File: src/rtl/pc_pkg.sv
// ----------------------------------------------------------------------------
// pc_pkg
// Shared types and constants for the program-counter / fetch-control slice.
//   pc_state_e : fetch FSM states (boot bubble, running, redirect held)
//   pc_sel_e   : next-PC source select
//   PC_RESET_VEC_DEF / PC_TRAP_VEC_DEF : default reset and trap vectors
// ----------------------------------------------------------------------------
package pc_pkg;

    typedef enum logic [1:0] {
        PC_BOOT,
        PC_RUN,
        PC_HOLD
    } pc_state_e;

    typedef enum logic [2:0] {
        SEL_TRAP,
        SEL_REDIR,
        SEL_PEND,
        SEL_HOLD,
        SEL_SEQ
    } pc_sel_e;

    localparam logic [31:0] PC_RESET_VEC_DEF = 32'h0000_0000;
    localparam logic [31:0] PC_TRAP_VEC_DEF  = 32'h0000_0100;

endpackage

File: src/rtl/pc_redirect_buf.sv
// ----------------------------------------------------------------------------
// pc_redirect_buf
// One-deep buffer for a redirect target that arrived while fetch was stalled.
// Ports:
//   clk, rst_n     : clock, asynchronous active-low reset
//   load           : capture target and mark pending (a newer load overwrites)
//   clear          : drop the pending entry (has priority over load)
//   target         : redirect target to capture
//   pend_pc        : buffered target
//   redirect_pend  : buffer holds a target
// ----------------------------------------------------------------------------
module pc_redirect_buf #(
    parameter int XLEN = 32
) (
    input  logic            clk,
    input  logic            rst_n,
    input  logic            load,
    input  logic            clear,
    input  logic [XLEN-1:0] target,
    output logic [XLEN-1:0] pend_pc,
    output logic            redirect_pend
);

    always_ff @(posedge clk or negedge rst_n) begin
        if (!rst_n) begin
            pend_pc       <= '0;
            redirect_pend <= 1'b0;
        end else if (clear) begin
            redirect_pend <= 1'b0;
        end else if (load) begin
            pend_pc       <= target;
            redirect_pend <= 1'b1;
        end
    end

endmodule

File: src/rtl/pc_fetch_ctrl.sv
// ----------------------------------------------------------------------------
// pc_fetch_ctrl
// Fetch program counter plus the IF/ID PC register of the pipelined core.
// Handles reset boot bubble, stall, branch redirect, trap vectoring and a
// one-deep pending-redirect buffer for redirects that arrive during a stall.
// Ports:
//   clk, rst_n       : clock, asynchronous active-low reset
//   stall            : hold fetch PC and IF/ID register
//   redirect_valid   : taken branch/jump, target on redirect_pc
//   trap             : exception, vector to TRAP_VEC (overrides stall)
//   pc, fetch_valid  : fetch address and its validity (0 during boot bubble)
//   id_pc, id_pc_plus, id_valid : decode-stage PC, PC+INC and slot valid
//   redirect_pend    : a redirect is buffered behind a stall
//   misalign_fault   : only when PC_ALIGN_CHECK_EN is defined; one-cycle
//                      pulse when an applied target is not word aligned
// Configuration macro: PC_ALIGN_CHECK_EN
// ----------------------------------------------------------------------------
module pc_fetch_ctrl
    import pc_pkg::*;
#(
    parameter int              XLEN      = 32,
    parameter int              INC       = 4,
    parameter logic [XLEN-1:0] RESET_VEC = XLEN'(PC_RESET_VEC_DEF),
    parameter logic [XLEN-1:0] TRAP_VEC  = XLEN'(PC_TRAP_VEC_DEF)
) (
    input  logic            clk,
    input  logic            rst_n,
    input  logic            stall,
    input  logic            redirect_valid,
    input  logic [XLEN-1:0] redirect_pc,
    input  logic            trap,
    output logic [XLEN-1:0] pc,
    output logic            fetch_valid,
    output logic [XLEN-1:0] id_pc,
    output logic [XLEN-1:0] id_pc_plus,
    output logic            id_valid,
    output logic            redirect_pend
`ifdef PC_ALIGN_CHECK_EN
    ,
    output logic            misalign_fault
`endif
);

    pc_state_e       state_q, state_d;
    pc_sel_e         sel;
    logic            buf_load;
    logic            buf_clear;
    logic [XLEN-1:0] pend_pc;
    logic [XLEN-1:0] target;
    logic [XLEN-1:0] pc_inc;
    logic [XLEN-1:0] pc_d;
    logic            applied_bad;

    pc_redirect_buf #(.XLEN(XLEN)) u_redirect_buf (
        .clk           (clk),
        .rst_n         (rst_n),
        .load          (buf_load),
        .clear         (buf_clear),
        .target        (redirect_pc),
        .pend_pc       (pend_pc),
        .redirect_pend (redirect_pend)
    );

    // Next-state and next-PC source; BOOT ignores every input for one edge.
    always_comb begin
        state_d  = state_q;
        sel      = SEL_HOLD;
        buf_load = 1'b0;
        unique case (state_q)
            PC_BOOT: state_d = PC_RUN;
            default: begin
                if (trap) begin
                    sel     = SEL_TRAP;
                    state_d = PC_RUN;
                end else if (redirect_valid && !stall) begin
                    // A fresh redirect also supersedes anything buffered.
                    sel     = SEL_REDIR;
                    state_d = PC_RUN;
                end else if (redirect_valid) begin
                    sel      = SEL_HOLD;
                    buf_load = 1'b1;
                    state_d  = PC_HOLD;
                end else if (state_q == PC_HOLD && !stall) begin
                    sel     = SEL_PEND;
                    state_d = PC_RUN;
                end else if (stall) begin
                    sel = SEL_HOLD;
                end else begin
                    sel = SEL_SEQ;
                end
            end
        endcase
    end

    assign buf_clear = (sel == SEL_TRAP) || (sel == SEL_REDIR) || (sel == SEL_PEND);
    assign target    = (sel == SEL_PEND) ? pend_pc : redirect_pc;
    assign pc_inc    = pc + XLEN'(INC);

`ifdef PC_ALIGN_CHECK_EN
    // Misaligned targets are dropped and vectored to the trap handler.
    assign applied_bad = ((sel == SEL_REDIR) || (sel == SEL_PEND)) && (target[1:0] != 2'b00);
`else
    assign applied_bad = 1'b0;
`endif

    always_comb begin
        pc_d = pc;
        unique case (sel)
            SEL_TRAP:  pc_d = TRAP_VEC;
            SEL_REDIR,
            SEL_PEND:  pc_d = applied_bad ? TRAP_VEC : target;
            SEL_SEQ:   pc_d = pc_inc;
            default:   pc_d = pc;
        endcase
    end

    assign fetch_valid = (state_q != PC_BOOT);

    always_ff @(posedge clk or negedge rst_n) begin
        if (!rst_n) begin
            state_q    <= PC_BOOT;
            pc         <= RESET_VEC;
            id_pc      <= '0;
            id_pc_plus <= '0;
            id_valid   <= 1'b0;
        end else begin
            state_q <= state_d;
            pc      <= pc_d;
            if (sel == SEL_SEQ) begin
                id_pc      <= pc;
                id_pc_plus <= pc_inc;
                id_valid   <= fetch_valid;
            end else if (buf_clear) begin
                // Trap or redirect: the instruction fetched last is wrong-path.
                id_valid <= 1'b0;
            end
        end
    end

`ifdef PC_ALIGN_CHECK_EN
    always_ff @(posedge clk or negedge rst_n) begin
        if (!rst_n) begin
            misalign_fault <= 1'b0;
        end else begin
            misalign_fault <= applied_bad;
        end
    end
`endif

endmodule

File: config.mk
export PLATFORM = asap7
export DESIGN_NAME = pc_fetch_ctrl
export DESIGN_NICKNAME = d
export VERILOG_FILES = /design/src/rtl/pc_pkg.sv /design/src/rtl/pc_redirect_buf.sv /design/src/rtl/pc_fetch_ctrl.sv
export SDC_FILE = /design/constraint.sdc
export NUM_CORES = 1
export LEC_CHECK = 0
export ABC_CLOCK_PERIOD_IN_PS = 667
export BUFFER_PORTS_ARGS = -buffer_cell BUFx4_ASAP7_75t_R
export CAP_MARGIN = 0
export CORE_AREA = 1.2 1.2 14.7 14.9
export CORNER = WC
export DETAILED_ROUTE_END_ITERATION = 8
export DIE_AREA = 0 0 15.9 16.1
export GPL_ROUTABILITY_DRIVEN = 0
export PLACE_DENSITY = 0.79
export SLEW_MARGIN = 0
export SYNTH_ARGS = -nofsm -noshare
export SYNTH_HDL_FRONTEND = slang
export SYNTH_HIERARCHICAL = 1
export SYNTH_MINIMUM_KEEP_SIZE = 0
export SYNTH_SLANG_ARGS = --single-unit
File: constraint.sdc
# times in ps, capacitances in fF
create_clock -name clk -period 667 [get_ports clk]
set_input_delay 33.35 -clock clk [delete_from_list [all_inputs] [get_ports clk]]
set_output_delay 33.35 -clock clk [all_outputs]
set_load 5 [all_outputs]
**Word-level counts from Yosys, hierarchy flattened**

Index checks and enable logic that the tools add are counted.

- Flip-flop bits (word level): 132
- Input bits: 37
- Output and inout port bits: 99
- Logic and storage cells: 48

- Add/subtract/negate cells: 1
- Equality and inequality tests: 4
- Mux-type cells: 21
- Bitwise operators: 1
- Reduce and logical (&&, ||, !) cells: 14

Operators with widths:

| operator | number |
|---|---|
| $pmux 32 s3 | 1 |
| $add 32x3->32 const B | 1 |
| $mux 32 | 1 |
| $mux 3 | 6 |
| $mux 2 | 5 |
| $mux 1 | 8 |
| $reduce_bool 2->1 | 3 |
| $reduce_bool 5->1 | 1 |
| $eq 3x1->1 const B | 1 |
| $eq 3x2->1 const B | 1 |
| $eq 3x3->1 const B | 1 |
| $logic_not 3->1 | 1 |
| $reduce_bool 3->1 | 1 |
| $eq 2x2->1 const B | 1 |
| $logic_and 1x1->1 | 2 |
| $logic_not 2->1 | 1 |
| $logic_or 1x1->1 | 2 |
| $reduce_and 2->1 | 1 |
| $reduce_or 2->1 | 1 |
| $logic_not 1->1 | 1 |
| $not 1->1 | 1 |

**Logic depth before layout (Yosys ltp)**

- Word-level depth: 12
- Gate-level depth with buffers: 9
- Mapped depth without buffers: 7

**By module**

Netlist, hierarchy kept.

Modules (own cells, without submodules):

| module | instances | cells each | area an instance (um^2) |
|---|---|---|---|
| pc_fetch_ctrl | 1 | 565 | 78.761 |
| pc_redirect_buf | 1 | 143 | 21.447 |

**Worst setup path after synthesis**

OpenSTA, ideal clock, no wires.

- Kind: register to register
- Start point: reg pc[3]
- End point: reg pc[24]
- Arrival: 454.9 ps
- Data required time: 628.6 ps
- Setup slack: 173.7 ps
- Stages on the path, launching flop included: 7
- Buffers on the path: 1
- Cell sequence: DFFASRHQNx1 OR5x1 BUFx6f OR3x2 OR5x1 AO21x1 AOI22x1

- Cells in the longest elaborated chain, start to end: 2

RTL lines:

| element | RTL line | source |
|---|---|---|
| start: declaration | pc_fetch_ctrl.sv:32 | `output logic [XLEN-1:0] pc,` |
| start signal: assignment | pc_fetch_ctrl.sv:128 | `pc <= pc_d;` |
| $add 32x3->32 | pc_fetch_ctrl.sv:97 | `assign pc_inc = pc + XLEN'(INC);` |
| $pmux 32 s3 | pc_fetch_ctrl.sv:108 | `unique case (sel)` |

No other way between the ends.
A chain may end at the register's enable or synchronous reset.

**Worst setup path after layout**

- Start point: reg state_q[0]
- End point: reg u_redirect_buf.pend_pc[17]

- Cells in the longest elaborated chain, start to end: 12
- Elaborated cells on any way between the ends: 16
- Classes of those cells: eq/ne (3); mux (6); bitwise (1); reduce/logical (6)

RTL lines:

| element | RTL line | source |
|---|---|---|
| start: declaration | pc_fetch_ctrl.sv:44 | `pc_state_e state_q, state_d;` |
| start signal: assignment | pc_fetch_ctrl.sv:127 | `state_q <= state_d;` |
| $eq 2x2->1 | pc_fetch_ctrl.sv:83 | `end else if (state_q == PC_HOLD && !stall) begin` |
| $logic_and 1x1->1 | pc_fetch_ctrl.sv:83 |  |
| $mux 3 | pc_fetch_ctrl.sv:83 |  |
| $mux 3 | pc_fetch_ctrl.sv:79 | `end else if (redirect_valid) begin` |
| $mux 3 | pc_fetch_ctrl.sv:75 | `end else if (redirect_valid && !stall) begin` |
| $mux 3 | pc_fetch_ctrl.sv:72 | `if (trap) begin` |
| $mux 3 * | pc_fetch_ctrl.sv:69 | `unique case (state_q)` |
| $eq 3x1->1 or $logic_not 3->1 (tied branches) | pc_fetch_ctrl.sv:95 | `assign buf_clear = (sel == SEL_TRAP) \|\| (sel == SEL_REDIR) \|\| (sel == SEL_PEND);` |
| $logic_or 1x1->1 | pc_fetch_ctrl.sv:95 |  |
| $logic_or 1x1->1 * | pc_fetch_ctrl.sv:95 |  |
| net buf_clear | pc_fetch_ctrl.sv:47 | `logic buf_clear;` |
| $not 1->1 (no line) * | -- |  |
| $reduce_and 2->1 (no line) * | -- |  |
| end signal: assignment | pc_redirect_buf.sv:31 | `pend_pc <= target;` |
| end: declaration | pc_redirect_buf.sv:20 | `output logic [XLEN-1:0] pend_pc,` |

Mark *: on every way through the listed nets, which the timed path passes. The rest lies on a longest branch.

==> flow_summary.toml <==
[sta]
hold_viol_final = 0
fin_crit_sh_pct = 86.3
period_needed_ps = 576
rsz0062_at_grt = "false"
fin_hold_ws_ps = 8.04
finalSetupTns_ps = 0
tightest_slew_ps = 255
fin_skew_ps = 7.98
slew_violations = 0
max_freq_mhz = 1740
setup_viol = 0
relSlewSlack_pct = 20.3

[route]
viasPerCell = 6.89
wirelength_um = 2320
drt-pass1-iter-count = 4
route.detailed.drc = 0
drtIter0Drc = 283
num_vias = 7912
postRouteAntennaNets = 0
routedWlPerCell_um = 2.02

[cts]
root_buffer = "BUFx4"
cts_buffer_depth = 2
cts_tree = "done"
htreeDepth = 4
postCtsSetupBuffers = 0
cts_sinks = 130
clk_latency_ps = 125
path_clk_slew_ps = 22
cts_made_buffers = 17

[critical_path]
critical_path.top_delay_family = "simple AND/OR/NAND/NOR gates"
reg2reg_to = "u_redirect_buf/pend_pc[17]"
arrival_ps = 667
cp_cell_sequence = "NAND2x1 -> OA21x2 -> NAND2x1 -> INVx1 -> INVx4 -> NAND2x2 -> AO21x2"
worstSetupStartpointType = "flop"
endpoint_kind = "flop"
slowest_delay_ps = 132
r2r_setup_slack_ps = 91
path_class = "reg2reg"
critPathSlowestCell = "DFFASRHQNx1"
reg2reg_depth = 7
cp.depth = 7
cp.required_ps = 759
worst-path-buf-inv = 2
timing.rr.start = "state_q[0]"
worst_path_most_repeated_cell = "NAND2x1"
cp_max_fo = 34

[floorplan]
die_w_um = 15.9
boundaryPins = 136
die_h_um = 16.1
start_util_pct = 55.2
core-area_um2 = 182
placementRows = 50
die_area_um2 = 256

[placement]
place.detailed.hpwl_um = 1630
place_area_um2 = 120
port_buffers = 135

[synthesis]
ys.flop_type = "DFFASRHQNx1"
ys_seq_area_share_pct = 49.2
synthArstFlopShare_pct = 100
netlist_instances = 708
synth_area_leaders = "DFFASRHQNx1 49%, OA21x2 6.7%, INVx1 6.2%"
yosysTopAreaCell = "DFFASRHQNx1"
synth_area_per_cell_um2 = 0.142
yosysWarnings = 33
ys_ff_latch = 130
yosysUniqueCellTypes = 39
syn_area_um2 = 100
yosysTopAreaCellShare_pct = 49.2
ys_top_cells_by_count = "141 x INVx1, 130 x DFFASRHQNx1, 66 x OA21x2"
yosysMostFrequentCell = "INVx1"

[min_path]
holdCritPathClass = "in2reg"
min_path_cells = 4
min_from = "redirect_pc[8]"
hold_path_end = "pc[8]"

[global_routing]
grt.total_usage_pct = 10.9
grt_pass1_vias = 6929
grt_overflow = 0
grt_max_degree = 81
grt_pass1_wl_um = 3550

[layout]
syn2layout_area_growth_pct = 30.6
n_antenna_cell = 0
nets = 1073
final_area_um2 = 131
drive_above_1_share_pct = 38.2

[run_status]
status = "finished, final reports clean"

[power]
power_leakage_uw = 1.33
cellPowerDensity_nw_per_um2 = 4620
peakVddDrop_v = 0.00211

[flow_run]
maxCapViolCount = 0
==> tightest hold or removal path, cell delays in order <==
cell and delay, ps:
BUFx2 23, BUFx4 38, AOI221x1 33, AOI221x1 25
==> repair_timing <==
action                                  in CTS  in global routing
hold endpoints to repair                   132                 13
hold buffers                                66                 13
endpoints found under the setup margin       0                  0
==> per-layer routing <==
layer	track usage [%]	vias up	wire, um
M6	0	0	0
M1	-	2888	-
M3	20.6	670	1110
M5	3.05	0	79
M2	26.1	4259	793
M4	3.91	95	329
M7	0	-	0
==> registers in the layout, indices dropped and copies added (netlist names) <==
| signal | flops |
|---|---|
| u_redirect_buf/redirect_pend | 1 |
| pc | 32 |
| id_pc | 32 |
| state_q | 2 |
| id_pc_plus | 30 |
| id_valid | 1 |
| u_redirect_buf/pend_pc | 32 |
==> worst max path at each step <==
stage	start	slack, ps	end
finish	state_q[0]	91	u_redirect_buf/pend_pc[17]
global route	state_q[0]	67	u_redirect_buf/pend_pc[17]
CTS	state_q[0]	99	u_redirect_buf/pend_pc[7]
detailed placement	state_q[0]	104	u_redirect_buf/pend_pc[16]
global placement	state_q[0]	113	u_redirect_buf/pend_pc[21]
floorplan	pc[3]	174	pc[24]
==> layout make-up <==
class / instances / area, um2
fillers: 874 / 50.6
flip-flops and latches: 130 / 49.3
multi-input cells: 389 / 40.7
repair buffers: 226 / 20.8
inverters: 142 / 6.25
tie cells: 130 / 5.69
clock buffers: 25 / 4.78
well taps: 100 / 2.92
clock inverters: 6 / 0.481
==> cell usage in the layout (no fill, tap or decap), drive strengths merged <==
cell type	n
OA22	3
TIEHI	130
OR3	17
AO22	3
AO211	1
AND5	1
NOR3	4
OR5	4
OAI21	13
XNOR2	4
OA21	66
OR4	14
NOR2	9
AND4	1
BUF	251
INV	148
AO221	27
AO21	76
AOI211	2
OA221	1
AND3	43
AND2	20
OR2	7
OAI22	2
NAND2	50
AOI22	9
DFFASRHQN	130
AOI221	6
AOI21	1
OA211	5
==> logic make-up after synthesis <==
kind of cell / share of synthesized area [%]
flops: 49.2
buf+inv: 10.1
xor+xnor: 0.640
other cells: 0.0873
compound gates: 24.4
simple gates: 15.6
==> where the power goes <==
part	internal (uW)	switching, uW	total, uW	leakage (uW)
combinational	91.8	108	201	0.929
clock	118	71.1	189	0.105
sequential	194	19.5	214	0.296
==> stage by stage <==
step | worst slack (ps) | utilization, % | instances | power [uW]
3_5_place_dp | 104 | 66.0 | 1038 | 411
2_1_floorplan | 174 | - | 836 | 350
5_1_grt | 66.6 | 72.1 | 1148 | 623
4_1_cts | 99.5 | 71.6 | 1135 | 604
6_report | 91.4 | 72.1 | 1148 | 604
3_3_place_gp | 113 | 66.0 | 1038 | 410
Note: power is estimated with default switching activity, not from simulation.
